==> src/rtl/seg7_pkg.sv <==
// Shared types, constants and the hex-to-segment decoder for the 7-segment scanner.
package seg7_pkg;

   localparam int unsigned SEG_W = 7;
   localparam int unsigned AN_W  = 8;

   // Active-low "everything dark" values for the segment and anode buses.
   localparam logic [SEG_W-1:0] SEG_OFF = 7'h7F;
   localparam logic [AN_W-1:0]  AN_OFF  = 8'hFF;

   typedef enum logic [1:0] {
      IDLE  = 2'd0,
      BLANK = 2'd1,
      DRIVE = 2'd2
   } state_e;

   // Hex nibble to active-low segment pattern, bit order {g,f,e,d,c,b,a}.
   function automatic logic [SEG_W-1:0] hex2seg(input logic [3:0] nib);
      logic [SEG_W-1:0] seg;
      case (nib)
         4'h0:    seg = 7'h40;
         4'h1:    seg = 7'h79;
         4'h2:    seg = 7'h24;
         4'h3:    seg = 7'h30;
         4'h4:    seg = 7'h19;
         4'h5:    seg = 7'h12;
         4'h6:    seg = 7'h02;
         4'h7:    seg = 7'h78;
         4'h8:    seg = 7'h00;
         4'h9:    seg = 7'h10;
         4'hA:    seg = 7'h08;
         4'hB:    seg = 7'h03;
         4'hC:    seg = 7'h46;
         4'hD:    seg = 7'h21;
         4'hE:    seg = 7'h06;
         default: seg = 7'h0E;
      endcase
      return seg;
   endfunction

endpackage

==> src/rtl/seg7_scan_edge_sync.sv <==
// Two-flop synchronizer plus rising-edge detector for slow asynchronous inputs.
module edge_sync (
   input  logic clk_i,
   input  logic rst,
   input  logic sig_i,
   output logic rise_c_o
);

   logic sync1_q;
   logic sync2_q;
   logic hist_q;

   // Synchronizer chain and one history flop for edge detection.
   always_ff @(posedge clk_i) begin
      if (rst) begin
         sync1_q <= 1'b0;
         sync2_q <= 1'b0;
         hist_q  <= 1'b0;
      end else begin
         sync1_q <= sig_i;
         sync2_q <= sync1_q;
         hist_q  <= sync2_q;
      end
   end

   // One-cycle pulse on a synchronized low-to-high transition.
   assign rise_c_o = sync2_q & ~hist_q;

endmodule

==> src/rtl/seg7_scan.sv <==
// Time-multiplexed driver for a common-anode 7-segment display with inter-digit
// blanking and a per-frame latch of the display word.
module seg7_scan
   import seg7_pkg::*;
#(
   parameter int unsigned NUM_DIGITS = 8,
   parameter int unsigned BLANK_CYC  = 16
) (
   input  logic        clk_i,
   input  logic        rst,
   input  logic        refresh_i,
   input  logic [31:0] data_i,
   input  logic [7:0]  dp_i,
   input  logic [7:0]  en_i,
   output logic [7:0]  an_o,
   output logic [6:0]  seg_o,
   output logic        dp_o,
   output logic        frame_o
);

   localparam int unsigned IDX_W  = 3;
   localparam int unsigned CNT_W  = 8;
   localparam int unsigned DATA_W = 32;
   localparam int unsigned DIG_W  = 8;

   localparam logic [IDX_W-1:0] IDX_LAST  = IDX_W'(NUM_DIGITS - 1);
   localparam logic [CNT_W-1:0] CNT_LAST  = CNT_W'(BLANK_CYC - 1);

   logic tick_c;

   state_e             state_q, state_d;
   logic [IDX_W-1:0]   idx_q, idx_d;
   logic [CNT_W-1:0]   cnt_q, cnt_d;
   logic [DATA_W-1:0]  lat_data_q, lat_data_d;
   logic [DIG_W-1:0]   lat_dp_q, lat_dp_d;
   logic [DIG_W-1:0]   lat_en_q, lat_en_d;
   logic [AN_W-1:0]    an_q, an_d;
   logic [SEG_W-1:0]   seg_q, seg_d;
   logic               dp_q, dp_d;
   logic               frame_q, frame_d;

   // Refresh square wave crosses into clk_i and becomes a one-cycle tick.
   edge_sync u_refresh_sync (
      .clk_i    (clk_i),
      .rst      (rst),
      .sig_i    (refresh_i),
      .rise_c_o (tick_c)
   );

   // Next-state, index/latch update and next-output decode.
   always_comb begin
      state_d    = state_q;
      idx_d      = idx_q;
      cnt_d      = cnt_q;
      lat_data_d = lat_data_q;
      lat_dp_d   = lat_dp_q;
      lat_en_d   = lat_en_q;
      frame_d    = 1'b0;
      an_d       = AN_OFF;
      seg_d      = SEG_OFF;
      dp_d       = 1'b1;

      // Every tick advances the digit; wrapping to digit 0 starts a new frame.
      if (tick_c) begin
         idx_d = (idx_q == IDX_LAST) ? '0 : idx_q + IDX_W'(1);
         if (idx_d == '0) begin
            lat_data_d = data_i;
            lat_dp_d   = dp_i;
            lat_en_d   = en_i;
            frame_d    = 1'b1;
         end
      end

      case (state_q)
         IDLE: begin
            if (tick_c) begin
               state_d = BLANK;
               cnt_d   = '0;
            end
         end
         BLANK: begin
            // A tick while blanking restarts the blank interval for the new digit.
            if (tick_c) begin
               cnt_d = '0;
            end else if (cnt_q == CNT_LAST) begin
               state_d = DRIVE;
            end else begin
               cnt_d = cnt_q + CNT_W'(1);
            end
         end
         DRIVE: begin
            if (tick_c) begin
               state_d = BLANK;
               cnt_d   = '0;
            end
         end
         default: begin
            state_d = IDLE;
            cnt_d   = '0;
         end
      endcase

      // DRIVE is only entered without a tick, so idx_q and the latches are stable here.
      if (state_d == DRIVE) begin
         if (lat_en_q[idx_q]) begin
            an_d[idx_q] = 1'b0;
         end
         seg_d = hex2seg(lat_data_q[{idx_q, 2'b00} +: 4]);
         dp_d  = ~lat_dp_q[idx_q];
      end
   end

   // State, latches and registered display outputs.
   always_ff @(posedge clk_i) begin
      if (rst) begin
         state_q    <= IDLE;
         idx_q      <= IDX_LAST;
         cnt_q      <= '0;
         lat_data_q <= '0;
         lat_dp_q   <= '0;
         lat_en_q   <= '0;
         an_q       <= AN_OFF;
         seg_q      <= SEG_OFF;
         dp_q       <= 1'b1;
         frame_q    <= 1'b0;
      end else begin
         state_q    <= state_d;
         idx_q      <= idx_d;
         cnt_q      <= cnt_d;
         lat_data_q <= lat_data_d;
         lat_dp_q   <= lat_dp_d;
         lat_en_q   <= lat_en_d;
         an_q       <= an_d;
         seg_q      <= seg_d;
         dp_q       <= dp_d;
         frame_q    <= frame_d;
      end
   end

   assign an_o    = an_q;
   assign seg_o   = seg_q;
   assign dp_o    = dp_q;
   assign frame_o = frame_q;

endmodule

==> config.mk <==
export PLATFORM = asap7
export DESIGN_NAME = seg7_scan
export DESIGN_NICKNAME = d
export VERILOG_FILES = /design/src/rtl/seg7_pkg.sv /design/src/rtl/seg7_scan_edge_sync.sv /design/src/rtl/seg7_scan.sv
export SDC_FILE = /design/constraint.sdc
export NUM_CORES = 1
export LEC_CHECK = 0
export ABC_CLOCK_PERIOD_IN_PS = 370
export BUFFER_PORTS_ARGS = -buffer_cell BUFx2_ASAP7_75t_R
export CELL_PAD_IN_SITES_DETAIL_PLACEMENT = 1
export CELL_PAD_IN_SITES_GLOBAL_PLACEMENT = 2
export CORE_MARGIN = 0.5
export CORE_UTILIZATION = 40
export CORNER = BC
export CTS_CLUSTER_DIAMETER = 8
export DETAILED_ROUTE_END_ITERATION = 8
export PLACE_DENSITY_LB_ADDON = 0.05
export SYNTH_ARGS = -nofsm -noshare
export SYNTH_HDL_FRONTEND = slang
export SYNTH_SLANG_ARGS = --single-unit
==> constraint.sdc <==
# times in ps, capacitances in fF
create_clock -name clk_i -period 370 [get_ports clk_i]
set_clock_uncertainty 15 [all_clocks]
set_input_delay 37 -clock clk_i [delete_from_list [all_inputs] [get_ports clk_i]]
set_output_delay 37 -clock clk_i [all_outputs]
set_load 0.5 [all_outputs]
# Word-level counts from Yosys, hierarchy flattened
# Memories as Yosys holds them, arrays and structs flattened. A register that Yosys moved wholly into a read port is not among the register bits.
# Index checks and enable logic that the tools add are counted.
# W data, S select, Z words.
[classes]
n_bitwise = 7
n_eq_ne = 7
muxes = 16
magnitude_cmp = 2
reduce_logical = 9
shifts = 1
add_sub_neg = 2
[ops]
columns = ["cell", "count"]
rows = [
  ["$shiftx A32 B6 Y4", 1],
  ["$mux W8", 3],
  ["$pmux W8 S2", 1],
  ["$add A8 B1 Y8 const B", 1],
  ["$eq A8 B4 Y1 const B", 1],
  ["$not A8 Y8", 1],
  ["$bmux W1 S3", 2],
  ["$mux W2", 3],
  ["$reduce_or A2 Y1", 3],
  ["$not A1 Y1", 5],
  ["$eq A2 B2 Y1 const B", 2],
  ["$lt A3 B4 Y1 const B", 1],
  ["$mux W1", 4],
  ["$pmux W2 S2", 1],
  ["$reduce_and A2 Y1", 2],
  ["$add A3 B1 Y3 const B", 1],
  ["$demux W1 S3", 1],
  ["$eq A3 B3 Y1 const B", 1],
  ["$ge A3 B1 Y1 const B", 1],
  ["$logic_not A3 Y1", 1],
  ["$mux W3", 1],
  ["$ne A3 B3 Y1 const B", 1],
  ["$reduce_or A3 Y1", 1],
  ["$eq A2 B1 Y1 const B", 1],
  ["4 further kinds", 4],
]
[word_totals]
mem_bits_ro = 112
mem_count = 1
input_bits = 51
output_inout_bits = 17
ff_bits = 74
[mem_list]
columns = ["memory", "words", "width", "rd", "rd_ports_with_merged_regs", "wr", "line_no", "text"]
rows = [
  ["(name not given)", 16, 7, 1, 1, 0, "seg7_pkg.sv:20", "case (nib)"],
]

# Longest topological paths before layout
# Gate-level depths: netlist (run 1).
[depth]
ltp_word = 7
depth_mapped = 8

# By module
# From an unflattened synthesis (run 1), not the netlist that was laid out.
[unflattened]
hier_cells = 413
hier_area_um2 = 54.500
[modules_own_cells]
columns = ["module", "area_each_um2", "cells_each", "instances"]
rows = [
  ["seg7_scan", 53.057, 404, 1],
  ["edge_sync", 1.443, 9, 1],
]

# Least setup slack after synthesis (run 1)
# No wires, ideal clock.
[synth_timing]
path_type = "reg-to-reg"
from = "reg idx_q[1]"
to = "reg seg_q[0], in the netlist seg_o[0]"
arrival_time_ps = 200.0
setup_ps = 15.1
slack_ps = 139.9
stages_incl_launch_ff = 9
required_time_ps = 339.9
period_less_slack_ps = 230.1
path_cell_list = "DFFHQNx1 -> BUFx3 -> NAND2x1 -> OA211x2 -> OR3x1 -> BUFx2 -> NAND2x1 -> XNOR2x2 -> AO211x2"
[synth_between]
elab_chain_cells = 1
[synth_lines]
columns = ["item", "line_no", "text"]
rows = [
  ["start: declaration", "seg7_scan.sv:32", "logic [IDX_W-1:0] idx_q, idx_d;"],
  ["start signal: assignment", "seg7_scan.sv:128", "idx_q <= idx_d;"],
  ["$shiftx A32 B6 Y4", "seg7_scan.sv:108", "seg_d = hex2seg(lat_data_q[{idx_q, 2'b00} +: 4]);"],
  ["end: declaration", "seg7_scan.sv:38", "logic [SEG_W-1:0] seg_q, seg_d;"],
]
# No other way between the ends.
# A chain may end at the register's enable or synchronous reset.

# Final worst setup path (run 1)
[layout_timing]
from = "reg idx_q[2]"
to = "reg seg_q[0], in the netlist seg_o[0]"
# Same word-level chain as after synthesis.

==> flow_summary.json, run 1 <==
{
  "cts_hold_buf": 52,
  "synthesis.area_um2": 54.49,
  "outcome": "completed",
  "yosys_warnings": 1,
  "clk_latency_ps": 49,
  "synthSimpleGateAreaFrac_pct": 22.91,
  "post-cts-setup-buffer-count": 0,
  "drcViolationCount": 0,
  "tns_ps": 0,
  "dp_hpwl_um": 727.3,
  "cp_num_buf_inv": 1,
  "critical_path.top_delay_family": "flip-flops",
  "r2r_cells": 6,
  "setup_viol": 0,
  "die_area_um2": 160.6,
  "hold_violations": 0,
  "place_congestion": 0.5265,
  "synth_comb_area_leader": "compound AO/OA/AOI/OAI gates",
  "drv_cap": 0,
  "power_frac_comb_pct": 16.9,
  "yosys.cell_types.count": 33,
  "worst-path-stages": 6,
  "avgViaCountPerCell": 6.426,
  "diodes": 0,
  "cp_max_fo": 17,
  "timing.final.ws_setup_ps": 90.05,
  "portBuffers": 67,
  "layout-drive-gt1-share_pct": 48.65,
  "fin_crit_ps": 279.9,
  "synthFlopType": "DFFHQNx1",
  "clockRootBuffer": "BUFx4",
  "worstSetupPathType": "reg -> reg",
  "swShare_pct": 25.59,
  "grt_pass1_vias": 3804,
  "post_dp_cell_area_um2": 60.17,
  "wl_per_cell_um": 1.738,
  "nNetsFinal": 566,
  "path_clk_slew_ps": 21,
  "routed_wl_um": 1053,
  "r2r-start": "idx_q[2]$_SDFFE_PP1P_",
  "worst_slew_pin_slew_ps": 99.43,
  "cts_buffers": 9,
  "rows": 43,
  "drt_iter0_drc": 130,
  "clkPwrFrac_pct": 34.2,
  "die_w_um": 12.67,
  "startpoint_type": "flip-flop",
  "final_antenna_net_count": 0,
  "synth_area_per_cell_um2": 0.1335,
  "drv_slew": 0,
  "endpoint": "seg_o[0]$_SDFF_PP1_",
  "synthCells": 408,
  "grt_max_degree": 51,
  "gr-total-overflow": 0,
  "crit_arrival_ps": 305,
  "fillers": 933,
  "max_slew_margin_pct": 68.93,
  "p_sw_mw": 0.1875,
  "fin_crit_sh_pct": 75.66,
  "num_vias": 3894,
  "fmax_ghz": 3.572,
  "syn-num-nets": 459,
  "cts_tree": "done",
  "fin_area_um2": 66.03,
  "rsz0062_at_grt": "false",
  "synth-async-reset-ratio_pct": 0,
  "worst_ep_required_time_ps": 395,
  "synth_xor_area_share_pct": 1.766,
  "die_h_um": 12.67,
  "yosys-top-cells-area": "DFFHQNx1 (43%), OA211x2 (15%), NAND2x1 (12%)",
  "htreeDepth": 3,
  "end_kind": "flip-flop",
  "synth_seq_cells": 81,
  "grt_usage_pct": 8.411,
  "cts.sinks": 81,
  "area_growth_pct": 21.19,
  "yosysMostFrequentCell": "DFFHQNx1",
  "crit_chain": "INVx1, OA211x2, OR3x1, NAND2x1, XNOR2x2, AO211x2",
  "synthAdderAreaFrac_pct": 0.2408,
  "synth_seq_area_share_pct": 43.35,
  "reg2reg_setup_slack_ps": 90,
  "p_leak_nw": 42.31,
  "dr.pass1.iters": 3,
  "preCtsSetupSlack_ps": 86.62,
  "pwr_density_cell_nw_per_um2": 11100,
  "synth_top_cell_area_share_pct": 43.35,
  "regToRegEndpoint": "seg_o[0]$_SDFF_PP1_",
  "clockBufferDepth": 2,
  "synth_compound_area_share_pct": 23.44,
  "p_int_mw": 0.5451,
  "worst_path_max_delay_cell": "DFFHQNx1",
  "grt_pass1_wl_um": 1731,
  "min_path_type": "in -> reg",
  "critPathMaxStageDelay_ps": 73,
  "start_util_pct": 40.42,
  "ir_drop_v": 0.003308,
  "pin_count": 68,
  "yosys.area.top_type": "DFFHQNx1",
  "ctsResizeCount": 0,
  "p_seq_share_pct": 48.9,
  "ys_top_cells_by_count": "DFFHQNx1 (81), NAND2x1 (72), OA211x2 (71)",
  "core_um2": 134.8,
  "crit_start": "idx_q[2]$_SDFFE_PP1P_"
}
[through the flow]
step | total power [mW] | cells | util (%) | hold slack, ps
2_1_floorplan | 0.4652 | 408 | - | 17.72
3_3_place_gp | 0.4827 | 538 | 44.64 | 18.70
3_5_place_dp | 0.4836 | 538 | 44.64 | 18.54
4_1_cts | 0.7377 | 606 | 48.99 | 0.7955
5_1_grt | 0.7552 | 606 | 48.99 | 0.4392
6_report | 0.7327 | 606 | 48.99 | 1.267
[power by group through the flow]
stage	clock network, mW	logic [mW]	registers [mW]
detailed placement	0	0.112	0.371
CTS	0.255	0.124	0.359
global route	0.266	0.130	0.359
finish	0.250	0.124	0.358
global placement	0	0.111	0.371
floorplan	0	0.0968	0.368
[logic make-up after synthesis]
kind of cell    after synthesis
compound gates              109
xor+xnor                      6
fa+ha+maj                     1
buf+inv                      77
flops                        81
simple gates                134
[metal layers]
metal	vias to the layer above	global-route usage [%]	routed length [um]
M7	-	0	0
M6	0	0	0
M5	0	3.335	33
M4	46	2.374	55
M3	148	15.97	495
M2	2079	19.61	469
M1	1621	-	-
[worst register-to-register path: cells and delay by family, from the launching register on]
kind | cells | stage delay, ps
xor gates and xnor gates | 1 | 26
buffers and inverters | 1 | 35
and+or+nand+nor | 2 | 67
DFF | 1 | 73
AOI/OAI and AO/OA | 2 | 57
[cell type report]
| cell class | count | area [um2] | share of cell area, % |
|---|---|---|---|
| timing repair buffer | 125 | 9.375 | 14.20 |
| inverter | 48 | 2.100 | 3.180 |
| clock inverter | 2 | 0.1750 | 0.2650 |
| clock buffer | 14 | 1.895 | 2.870 |
| tap | 86 | 2.508 | 3.798 |
| sequential | 81 | 23.62 | 35.77 |
| multi-input combinational | 250 | 26.36 | 39.92 |
[worst min path at each step]
stage	from	end	slack [ps]	depth (start not counted)
finish	rst	frame_o$_SDFF_PP0_	1	3
global route	data_i[0]	lat_data_q[0]$_SDFFE_PP0P_	0.4	3
CTS	rst	frame_o$_SDFF_PP0_	0.8	3
detailed placement	u_refresh_sync.sync1_q$_SDFF_PP0_	u_refresh_sync.sync2_q$_SDFF_PP0_	19	1
global placement	u_refresh_sync.sync1_q$_SDFF_PP0_	u_refresh_sync.sync2_q$_SDFF_PP0_	19	1
floorplan	u_refresh_sync.sync1_q$_SDFF_PP0_	u_refresh_sync.sync2_q$_SDFF_PP0_	18	1
[registers in the layout, indices dropped and copies added, names as in the netlist, 2 cells and up]
register / cells
cnt_q: 8
lat_dp_q: 8
lat_en_q: 8
state_q: 2
an_o: 8
lat_data_q: 32
idx_q: 3
seg_o: 7
[placed cells by master (no fill, tap or decap), types with 2 or more instances in the layout]
master / netlist / routed
NAND2x1: 72 / 72
AOI22x1: 2 / 2
NOR3x1: 3 / 3
NOR2x1: 6 / 6
OA211x2: 71 / 71
NAND2x2: 2 / 2
AND2x2: 16 / 16
DFFHQNx1: 81 / 81
OR2x2: 3 / 3
BUFx2: 24 / 120
BUFx6f: 1 / 3
AO211x2: 2 / 2
AO21x1: 14 / 14
XNOR2x2: 4 / 4
OR5x1: 4 / 4
BUFx4f: 0 / 2
INVx1: 48 / 48
BUFx4: 0 / 9
OR3x1: 8 / 7
AND3x1: 3 / 3
OR3x2: 4 / 5
AO221x1: 7 / 7
XOR2x2: 2 / 2
AND4x1: 6 / 6
OAI21x1: 4 / 4
OA21x2: 5 / 5
OR4x1: 6 / 6
BUFx3: 3 / 3
No activity file was read; power rests on OpenSTA's default activity.
==> run 2: changes to the inputs <==
- ABC_CLOCK_PERIOD_IN_PS: 370 -> 256
- CORE_UTILIZATION: 40 -> 34
- clock period: 370 -> 256 ps (I/O delays scaled with it)
==> flow_summary.json, run 2 (synthesis results as in run 1) <==
{
  "outcome": "completed",
  "max_slew_margin_pct": 80.79,
  "critPathMaxStageDelay_ps": 41,
  "die_w_um": 13.66,
  "fin_crit_ps": 235.2,
  "core_um2": 156.3,
  "worstSetupPathType": "reg -> reg",
  "grt_pass1_vias": 4064,
  "layout-drive-gt1-share_pct": 53.65,
  "gr-total-overflow": 0,
  "htreeDepth": 3,
  "path_clk_slew_ps": 20,
  "end_kind": "flip-flop",
  "tns_ps": 0,
  "crit_chain": "BUFx6f, NAND2x1, OA211x2, OR3x1, NAND2x1, XNOR2x2, AO211x2",
  "crit_start": "idx_q[1]$_SDFFE_PP1P_",
  "p_sw_mw": 0.2744,
  "timing.final.ws_setup_ps": 20.78,
  "dr.pass1.iters": 3,
  "p_leak_nw": 45.61,
  "preCtsSetupSlack_ps": 19.08,
  "cp_num_buf_inv": 1,
  "hold_start": "data_i[29]",
  "use_m2_pct": 17.46,
  "pin_count": 68,
  "clockBufferDepth": 2,
  "cts_hold_buf": 103,
  "drcViolationCount": 0,
  "p_seq_share_pct": 45.1,
  "worst_path_max_delay_cell": "DFFHQNx1",
  "die_area_um2": 186.6,
  "wl_per_cell_um": 1.627,
  "cp_common_cell": "NAND2x1",
  "cp_max_fo": 30,
  "clockRootBuffer": "BUFx4",
  "num_vias": 4024,
  "avgViaCountPerCell": 6.024,
  "final_util_pct": 45.35,
  "die_h_um": 13.66,
  "largest_reg_flops": 32,
  "m4_length_um": 47,
  "wl_m2_um": 490,
  "nNetsFinal": 622,
  "clkPwrFrac_pct": 37.3,
  "startpoint_type": "flip-flop",
  "r2r-start": "idx_q[1]$_SDFFE_PP1P_",
  "ir_drop_v": 0.005783,
  "cts_buffers": 9,
  "top_register": "lat_data_q",
  "grtUsagem3_pct": 14.70,
  "worst_ep_required_time_ps": 281,
  "post_dp_cell_area_um2": 60.84,
  "grt_use_m4_pct": 2.071,
  "top_usage_layer": "M2",
  "place_congestion": 0.5519,
  "final_antenna_net_count": 0,
  "fin_crit_sh_pct": 91.88,
  "ctsResizeCount": 0,
  "hold_violations": 0,
  "min_path_type": "in -> reg",
  "drt_iter0_drc": 78,
  "post-cts-setup-buffer-count": 0,
  "drv_cap": 0,
  "p_int_mw": 0.8676,
  "area_growth_pct": 30.08,
  "crit_arrival_ps": 261,
  "swShare_pct": 24.03,
  "fin_area_um2": 70.87,
  "rsz0062_at_grt": "false",
  "setup_viol": 0,
  "portBuffers": 67,
  "grt_pass1_wl_um": 1790,
  "fmax_ghz": 4.251,
  "grt_usage_pct": 7.584,
  "drv_slew": 0,
  "m3WireLength_um": 513,
  "cts_tree": "done",
  "cts.sinks": 81,
  "critical_path.top_delay_family": "simple AND/OR/NAND/NOR gates",
  "routed_wl_um": 1087,
  "clk_latency_ps": 48,
  "layout_commonest_cell": "BUFx2",
  "pwr_density_cell_nw_per_um2": 16110,
  "rows": 46,
  "power_frac_comb_pct": 17.6,
  "grt_max_degree": 46,
  "worst_slew_pin_slew_ps": 61.47,
  "diodes": 0,
  "dp_hpwl_um": 762.1,
  "layout_common_cells": "BUFx2 (171), DFFHQNx1 (81), NAND2x1 (72), OA211x2 (71), INVx1 (48)",
  "start_util_pct": 34.87
}
-- run 2: cell count changes in the layout (fill, tap and decap cells not counted) --
cell	before	now
BUFx2	120	171
BUFx3	3	7
BUFx12	1	2
BUFx24	1	2
BUFx4f	2	1
BUFx6f	3	4
INVx5	1	0
-- run 2: worst paths after layout --
kind,to,slack [ps],cells after the start
setup / recovery,seg_o[0]$_SDFF_PP1_,21,7
hold reg to reg,u_refresh_sync.sync2_q$_SDFF_PP0_,31,2
setup reg to reg,seg_o[0]$_SDFF_PP1_,21,7
hold / removal,lat_data_q[29]$_SDFFE_PP0P_,4,4
-- run 2: worst register-to-register path: cells and delay by family, from the launching register on --
| family | cells | stage delay (ps) |
|---|---|---|
| xor gates and xnor gates | 1 | 26 |
| AOI/OAI and AO/OA | 2 | 47 |
| DFF | 1 | 41 |
| buffers and inverters | 1 | 24 |
| and+or+nand+nor | 3 | 76 |
-- run 2: area by class of cell --
type	instances	area (um2)
fillers	1062	85.40
multi-input cells	250	26.36
flip-flops and latches	81	23.62
repair buffers	181	13.59
well taps	92	2.683
clock buffers	15	2.449
inverters	48	2.100
clock inverters	1	0.07290
-- run 2: per-layer routing --
layer	part of all wire [%]	vias to the layer above
M7	0	-
M4	4.3	44
M6	0	0
M5	3.2	0
M3	47	115
M1	-	1733
M2	45	2132
-- run 2: power by group through the flow --
stage	Combinational, mW	Sequential (mW)	Clock, mW
2_1_floorplan	0.140	0.532	0
3_5_place_dp	0.168	0.534	0
5_1_grt	0.211	0.516	0.447
3_3_place_gp	0.167	0.534	0
4_1_cts	0.202	0.515	0.434
6_report	0.201	0.515	0.425
-- run 2: metrics by stage --
| step | std cells | hold slack [ps] | total power [mW] |
|---|---|---|---|
| finish | 668 | 3.710 | 1.142 |
| global placement | 549 | 18.53 | 0.7009 |
| global route | 668 | 0.1676 | 1.174 |
| floorplan | 408 | 12.75 | 0.6723 |
| detailed placement | 549 | 18.70 | 0.7020 |
| CTS | 668 | 1.711 | 1.152 |
